### config.mk
export PLATFORM = asap7
export DESIGN_NAME = layer_mac_engine
export DESIGN_NICKNAME = d
export VERILOG_FILES = /design/src/rtl/layer_mac_engine.sv
export SDC_FILE = /design/constraint.sdc
export NUM_CORES = 2
export LEC_CHECK = 0
export ABC_AREA = 1
export BUFFER_PORTS_ARGS = -buffer_cell BUFx2_ASAP7_75t_R
export CAP_MARGIN = 25
export CORE_MARGIN = 2
export CORE_UTILIZATION = 53
export CORNER = TC
export CTS_CLUSTER_DIAMETER = 5
export CTS_CLUSTER_SIZE = 8
export DETAILED_ROUTE_END_ITERATION = 7
export PLACE_DENSITY = 0.8
export SETUP_SLACK_MARGIN = 15.0
export SLEW_MARGIN = 40
export SYNTH_ARGS = -nofsm -noshare
export SYNTH_HDL_FRONTEND = slang
export SYNTH_SLANG_ARGS = --single-unit
### constraint.sdc
# times in ps, capacitances in fF
create_clock -name clk -period 1640 [get_ports clk]
set_input_delay 328 -clock clk [delete_from_list [all_inputs] [get_ports clk]]
set_output_delay 328 -clock clk [all_outputs]
set_load 2 [all_outputs]
### src/rtl/layer_mac_engine.sv
// layer_mac_engine
// Forward-pass compute stage for one Forward-Forward layer.
// It walks the weight memory and the input-activation buffer, accumulates one
// Q16.16 dot product per neuron, then saturates and optionally applies ReLU.
// Results leave one neuron at a time over a valid/ready handshake.
module layer_mac_engine #(
    parameter int NUM_NEURONS = 256,
    parameter int INPUT_SIZE  = 784,
    parameter int DATA_WIDTH  = 32,
    parameter int FRAC_BITS   = 16,
    parameter int RELU_EN     = 1,
    parameter int DEPTH       = NUM_NEURONS * INPUT_SIZE
) (
    input  logic                           clk,
    input  logic                           rst,
    input  logic                           start,
    output logic                           busy,
    output logic                           done,
    output logic                           en_a,
    output logic [$clog2(DEPTH)-1:0]       addr_a,
    input  logic [DATA_WIDTH-1:0]          rdata_a,
    output logic                           in_en,
    output logic [$clog2(INPUT_SIZE)-1:0]  in_addr,
    input  logic [DATA_WIDTH-1:0]          in_rdata,
    output logic                           out_valid,
    input  logic                           out_ready,
    output logic [$clog2(NUM_NEURONS)-1:0] out_neuron,
    output logic [DATA_WIDTH-1:0]          out_data,
    output logic                           out_sat
);

    localparam int AW        = $clog2(DEPTH);
    localparam int KW        = $clog2(INPUT_SIZE);
    localparam int NW        = $clog2(NUM_NEURONS);
    localparam int PROD_W    = 2 * DATA_WIDTH;
    localparam int TERM_W    = PROD_W - FRAC_BITS;
    localparam int ACC_WIDTH = 2 * DATA_WIDTH - FRAC_BITS + $clog2(INPUT_SIZE);

    localparam logic [KW-1:0] LAST_K = KW'(INPUT_SIZE - 1);
    localparam logic [NW-1:0] LAST_N = NW'(NUM_NEURONS - 1);

    // Representable range of a signed DATA_WIDTH result, widened to the accumulator
    localparam logic signed [ACC_WIDTH-1:0] SAT_MAX = (ACC_WIDTH'(1) <<< (DATA_WIDTH - 1)) - ACC_WIDTH'(1);
    localparam logic signed [ACC_WIDTH-1:0] SAT_MIN = -(ACC_WIDTH'(1) <<< (DATA_WIDTH - 1));

    typedef enum logic [2:0] {
        ST_IDLE,
        ST_RUN,
        ST_DRAIN,
        ST_FIN,
        ST_OUT
    } state_t;

    state_t                        state;
    logic [NW-1:0]                 neuron;
    logic                          drain_cnt;

    logic                          rd_valid;
    logic                          prod_valid;
    logic signed [PROD_W-1:0]      prod;
    logic signed [ACC_WIDTH-1:0]   acc;

    logic                          acc_clear;
    logic signed [TERM_W-1:0]      term;
    logic [DATA_WIDTH-1:0]         fin_data;
    logic                          fin_sat;

    // Accumulator restarts whenever a new neuron begins: at pass start or after a handshake
    always_comb begin
        acc_clear = 1'b0;
        if (state == ST_IDLE && start) begin
            acc_clear = 1'b1;
        end else if (state == ST_OUT && out_ready) begin
            acc_clear = 1'b1;
        end
    end

    // Rescale the registered product back to Q16.16; >>> floors toward -inf
    always_comb begin
        term = TERM_W'(prod >>> FRAC_BITS);
    end

    // Clamp the accumulator to the output word, flag clamping, then apply optional ReLU
    always_comb begin
        fin_data = acc[DATA_WIDTH-1:0];
        fin_sat  = 1'b0;
        if (acc > SAT_MAX) begin
            fin_data = {1'b0, {(DATA_WIDTH-1){1'b1}}};
            fin_sat  = 1'b1;
        end else if (acc < SAT_MIN) begin
            fin_data = {1'b1, {(DATA_WIDTH-1){1'b0}}};
            fin_sat  = 1'b1;
        end
        if (RELU_EN != 0 && fin_data[DATA_WIDTH-1]) begin
            fin_data = '0;
        end
    end

    // Multiply-accumulate pipeline: read data lands one cycle after issue, product is
    // registered, and it is added on the following cycle only if its valid bit made it through
    always_ff @(posedge clk) begin
        if (rst) begin
            rd_valid   <= 1'b0;
            prod_valid <= 1'b0;
            prod       <= '0;
            acc        <= '0;
        end else begin
            rd_valid   <= en_a && in_en;
            prod_valid <= rd_valid;
            if (rd_valid) begin
                prod <= PROD_W'($signed(rdata_a)) * PROD_W'($signed(in_rdata));
            end
            if (acc_clear) begin
                acc <= '0;
            end else if (prod_valid) begin
                acc <= acc + ACC_WIDTH'(term);
            end
        end
    end

    // Sequencer: issues the reads for each neuron, waits for the pipeline to empty,
    // latches the finished result and holds it until downstream takes it
    always_ff @(posedge clk) begin
        if (rst) begin
            state      <= ST_IDLE;
            busy       <= 1'b0;
            done       <= 1'b0;
            en_a       <= 1'b0;
            in_en      <= 1'b0;
            addr_a     <= '0;
            in_addr    <= '0;
            out_valid  <= 1'b0;
            out_neuron <= '0;
            out_data   <= '0;
            out_sat    <= 1'b0;
            neuron     <= '0;
            drain_cnt  <= 1'b0;
        end else begin
            done <= 1'b0;
            case (state)
                ST_IDLE: begin
                    if (start) begin
                        state   <= ST_RUN;
                        busy    <= 1'b1;
                        en_a    <= 1'b1;
                        in_en   <= 1'b1;
                        addr_a  <= '0;
                        in_addr <= '0;
                        neuron  <= '0;
                    end
                end
                ST_RUN: begin
                    // Weight address runs contiguously across neurons, so it never rewinds
                    addr_a <= addr_a + AW'(1);
                    if (in_addr == LAST_K) begin
                        in_addr   <= '0;
                        en_a      <= 1'b0;
                        in_en     <= 1'b0;
                        drain_cnt <= 1'b0;
                        state     <= ST_DRAIN;
                    end else begin
                        in_addr <= in_addr + KW'(1);
                    end
                end
                ST_DRAIN: begin
                    if (drain_cnt) begin
                        state <= ST_FIN;
                    end else begin
                        drain_cnt <= 1'b1;
                    end
                end
                ST_FIN: begin
                    out_data   <= fin_data;
                    out_sat    <= fin_sat;
                    out_neuron <= neuron;
                    out_valid  <= 1'b1;
                    state      <= ST_OUT;
                end
                ST_OUT: begin
                    if (out_ready) begin
                        out_valid <= 1'b0;
                        if (neuron == LAST_N) begin
                            state <= ST_IDLE;
                            busy  <= 1'b0;
                            done  <= 1'b1;
                        end else begin
                            neuron <= neuron + NW'(1);
                            state  <= ST_RUN;
                            en_a   <= 1'b1;
                            in_en  <= 1'b1;
                        end
                    end
                end
                default: begin
                    state <= ST_IDLE;
                end
            endcase
        end
    end

endmodule

# ---- Word-level counts from Yosys, hierarchy flattened
# Index checks and enable logic that the tools add are counted.
dict set report op_classes {
  order_cmp 2
  mul 1
  muxes 34
  eq_ne 12
  add_sub_neg 4
  n_reduce_logical 17
  bitwise_logic 2
}
# cell n
set op_table {}
lappend op_table {{32-bit by 32-bit multiplier with 64-bit output} 1}
lappend op_table {{32-bit 2-to-1 mux} 2}
lappend op_table {{58-bit by 48-bit adder with 58-bit output} 1}
lappend op_table {{58-bit by 32-bit greater-than comparator with 1-bit output (second input constant)} 1}
lappend op_table {{58-bit by 32-bit < comparator with 1-bit output (second input constant)} 1}
lappend op_table {{18-bit case mux with 2 select lines} 1}
lappend op_table {{31-bit 2-to-1 mux} 1}
lappend op_table {{8-bit 2-to-1 mux} 3}
lappend op_table {{10-bit 2-to-1 mux} 2}
lappend op_table {{10-bit case mux with 2 select lines} 1}
lappend op_table {{18-bit by 1-bit adder with 18-bit output (second input constant)} 1}
lappend op_table {{18-bit 2-to-1 mux} 1}
lappend op_table {{8-bit case mux with 2 select lines} 1}
lappend op_table {{3-bit case mux with 5 select lines} 1}
lappend op_table {{1-bit 2-to-1 mux} 13}
lappend op_table {{3-bit 2-to-1 mux} 4}
lappend op_table {{4-bit AND reduction} 3}
lappend op_table {{10-bit by 1-bit adder with 10-bit output (second input constant)} 1}
lappend op_table {{10-bit == test (second input constant)} 1}
lappend op_table {{2-bit inequality test (second input constant)} 5}
lappend op_table {{8-bit by 1-bit adder with 8-bit output (second input constant)} 1}
lappend op_table {{8-bit == test (second input constant)} 1}
lappend op_table {{2-bit nonzero test} 4}
lappend op_table {{3-bit by 2-bit == test with 1-bit output (second input constant)} 2}
lappend op_table {{other kinds (13)} 19}
dict set report word_totals {
  input_bits 68
  output_inout_bits 74
  register_bits 209
}

# ---- Logic depth before layout (Yosys ltp)
dict set report logic_depth {
  word_depth 5
  depth_mapped 32
  ltp_nobuf 29
}

# ---- Worst setup path after synthesis
# OpenSTA, ideal clock, no wires.
dict set report synth_path {
  path_type {input port to flip-flop}
  startpoint {input port rdata_a[31]}
  endpoint {register prod[60]}
  setup_slack_ps 206.1
  cell_stages 32
  arrival_time_ps 1413.3
  required_ps 1619.4
  setup_ps 20.6
  path_cell_list {BUFx6f BUFx3 BUFx2 AND2x2 XOR2x2 NOR2x1 AO21x1 INVx1 FAx1 INVx1 OR3x1 INVx1 NOR2x1 AO21x1 FAx1 INVx1 FAx1 INVx1 FAx1 INVx1 FAx1 XOR2x2 AO21x1 AO21x1 AO21x1 AND2x2 OR4x1 INVx1 OAI21x1 INVx1 NAND2x1 AOI21x1}
}
dict set report synth_between {
  elab_chain_len 1
}
# element line_no
set synth_rtl {}
lappend synth_rtl {{start, declared} 21} ;# input logic [DATA_WIDTH-1:0] rdata_a,
lappend synth_rtl {{32-bit by 32-bit multiplier with 64-bit output} 111} ;# prod <= PROD_W'($signed(rdata_a)) * PROD_W'($signed(in_rdata));
lappend synth_rtl {{end signal, assigned} 111}
lappend synth_rtl {{end, declared} 60} ;# logic signed [PROD_W-1:0] prod;
# No other way between the ends.
# A chain may end at the register's enable or synchronous reset.

# ---- Worst setup path in the final report
dict set report layout_path {
  startpoint {input port in_rdata[6]}
  endpoint {register prod[60]}
}
dict set report layout_between {
  elab_chain_len 1
}
# element line_no
set layout_rtl {}
lappend layout_rtl {{start, declared} 24} ;# input logic [DATA_WIDTH-1:0] in_rdata,
lappend layout_rtl {{32-bit by 32-bit multiplier with 64-bit output} 111}
# No other way between the ends.

==> flow_summary.toml <==
[sta]
period_minus_slack_ps = 1416
slew_headroom = 0.440
min_period_over_period = 0.864
drv_slew = 0
worstMarginPinSlew_ps = 179
max_freq_mhz = 706
finalClockSkew_ps = 7.84
hold_viol = 0
finalWorstSetupSlack_ps = 224
finalSetupTns_ps = 0
final-setup-viol-count = 0
rsz0062_at_grt = "no"

[clock_tree]
cts-buffers-inserted = 17
cts_sinks = 192
clockBufferDepth = 2
post_cts.repair.setup_buffers = 0
tritoncts = "done"
cts_hold_buf = 0
h-tree-depth = 4
cts.clk_slew.worst_paths_ps = 17
post_cts_resized = 0
root_buffer = "BUFx8"
insertion_delay_ps = 83

[grt]
grt_max_degree = 127
grt-ovfl-total = 0
first_global_vias = 46471
grt_pass1_wl_mm = 22.0
grt_usage = 0.102

[synth]
synthCells = 6623
synthFlopType = "DFFHQNx1"
synth.avg_cell_area_sq_um = 0.103
syn-num-nets = 7718
yosysUniqueCellTypes = 41
syn_area_sq_um = 682
ys_seq_area_frac = 0.0821
yosysWarnings = 1
ys_async_sr_fraction = 0
ys_seq_elements = 192

[drt]
wl_m2_mm = 4.22
wl_mm = 12.9
via_per_inst = 6.71
drt-initial-drc-count = 1056
dr_wl_m3_mm = 6.57
routedWlPerCell_um = 1.87
wl_m4_mm = 1.79
first_pass_iters = 4
num_vias = 46199
drtAntennaViolNets = 0
remaining_drc_errors = 0

[critical_path]
crit_type = "in2reg"
cp-endpoint = "prod[60]$_SDFFE_PP0P_"
r2r_start = "prod[16]$_SDFFE_PP0P_"
setup.worst_path.start_class = "input pin"
crit_top_cell = "INVx1"
slowest_stage = "FAx1"
critPathMaxFanout = 33
ff2ff_path_depth = 23
endpoint_kind = "register"
cp.arrival_ps = 1478
reg2reg_slack_ps = 1044
slowest_delay_ps = 133
timing.rr.end = "acc[57]$_SDFFE_PP0P_"
required_ps = 1702
crit_path_start = "in_rdata[6]"

[die]
die-width_um = 39.9
die_height_um = 39.9
die-area_sq_um = 1590
core_sq_um = 1280
pin_count = 142
fp-row-count = 132
initial_core_util = 0.534

[cells_and_area]
drive_gt1_frac = 0.309
syn2layout_area_growth_pct = 2.03
fin_cells = 6881
n_antenna_cell = 0
final_nets = 7632

[place]
io_buffers = 140
place.gp.congestion = 0.605
dp_cells = 6845
pre_cts_ws_ps = 147
dp_hpwl_mm = 11.3

[min_path]
hold_class = "reg2reg"

[outcome]
outcome = "finished clean"

[flow_run]
cap_violations = 0
-- layer usage --
layer  share of wire  vias up  track usage
M1                 -    16293            -
M2              0.33    26517        0.244
M3              0.51     3187        0.213
M4              0.14      196       0.0223
M5             0.025        6       0.0160
M6                 0        0    0.0000386
M7                 0        -     0.000105
-- cell usage after synthesis, types with 3 or more instances --
cell         n  area [sq um]
AO32x1      28          3.27
AOI221x1     4         0.816
XNOR2x2     66          10.6
OR3x1       15          1.31
AND3x1      74          6.47
NOR3x1       4         0.642
OR2x2       16          1.40
XOR2x2     323          51.8
NAND3x1      4         0.642
AND2x2    1199           105
DFFHQNx1   192          56.0
MAJx2        6         0.787
BUFx2      265          19.3
AO21x1     347          30.4
INVx2        5         0.292
OR4x1       10          1.02
AND4x1       6         0.612
NAND2x2      3         0.437
NAND2x1    157          13.7
OAI21x1     76          8.86
NOR2x1     253          22.1
AO221x1      7          1.02
AOI22x1      5         0.729
AOI21x1    127          14.8
FAx1      1027           210
INVx1     2179          95.3
XOR2x1       7          1.22
OAI22x1      5         0.729
OA21x2     143          14.6
AND2x4       3         0.437
OA211x2     54          6.30
-- cell families (layout without fill, tap and decap cells) --
group,Yosys count,in the layout,synth area share
AOI/OAI and AO/OA,800,800,0.121
xor gates and xnor gates,396,396,0.0933
adders and majority gates,1033,1033,0.309
buffers and inverters,2453,2380,0.169
DFF,192,192,0.0821
other,1,1,0.0000641
and+or+nand+nor,1748,1748,0.226
-- final cells by class --
type,count,area [sq um]
Clock buffer,18,5.74
Inverter,2184,95.6
Multi-Input combinational cell,3977,510
Sequential cell,192,56.0
Tap cell,331,9.65
Fill cell,6212,580
Timing Repair Buffer,164,14.3
Clock inverter,14,3.88
Tie cell,1,0.0437
-- per-stage QoR --
stage | utilization | hold WS, ps | cell area, sq um
after global routing | 0.545 | 52.7 | 696
after detailed placement | 0.537 | 53.6 | 685
final | 0.545 | 52.6 | 696
after floorplan | - | 53.1 | 682
after global placement | 0.535 | 54.2 | 683
after CTS | 0.544 | 52.8 | 694
-- flip-flops by register name, indices dropped and copies added, names as in the netlist, 3 cells and up --
signal and cells:
in_addr 10, prod 48, out_data 31, state 3, out_neuron 8, neuron 8
addr_a 18, acc 58
-- cell usage in the layout (no fill, tap or decap), types with 3 or more instances in the layout --
cell type and count:
FAx1 1027, NAND2x2 3, BUFx2 140, BUFx3 9
AND4x1 6, DFFHQNx1 190, OR2x2 16, NAND3x1 4
BUFx6f 5, AO221x1 7, XOR2x2 323, AOI221x1 4
CKINVDCx11 3, OAI22x1 5, MAJx2 6, BUFx12f 3
INVx1 2177, XNOR2x2 66, AND2x4 3, NOR2x1 253
XOR2x1 7, OR4x1 10, BUFx16f 20, AND3x1 74
AND2x2 1199, AO21x1 345, AOI22x1 5, OAI21x1 76
OR3x1 15, OA21x2 143, NOR3x1 4, OA211x2 54
NAND2x1 157, AOI21x1 127, INVx2 7, AO32x1 28
-- critical path, delay by kind of cell --
family / cells / cell delay [ps]
adders and majority gates: 5 / 367
buffers and inverters: 8 / 243
and+or+nand+nor: 7 / 188
xor gates and xnor gates: 3 / 181
AOI/OAI and AO/OA: 6 / 154
-- how the worst min path moves through the flow --
stage / startpoint / endpoint / slack, ps / depth (start not counted)
after floorplan: in_en$_SDFFE_PP0P_ / rd_valid$_SDFF_PP0_ / 53 / 1
after global placement: in_en$_SDFFE_PP0P_ / rd_valid$_SDFF_PP0_ / 54 / 1
after detailed placement: in_en$_SDFFE_PP0P_ / rd_valid$_SDFF_PP0_ / 54 / 1
after CTS: in_en$_SDFFE_PP0P_ / rd_valid$_SDFF_PP0_ / 53 / 1
after global routing: in_en$_SDFFE_PP0P_ / rd_valid$_SDFF_PP0_ / 53 / 1
final: in_en$_SDFFE_PP0P_ / rd_valid$_SDFF_PP0_ / 53 / 1
Power is left out: the tool's default activity adds up to more than one toggle a clock period on the data nets, which glitch-free logic cannot reach.
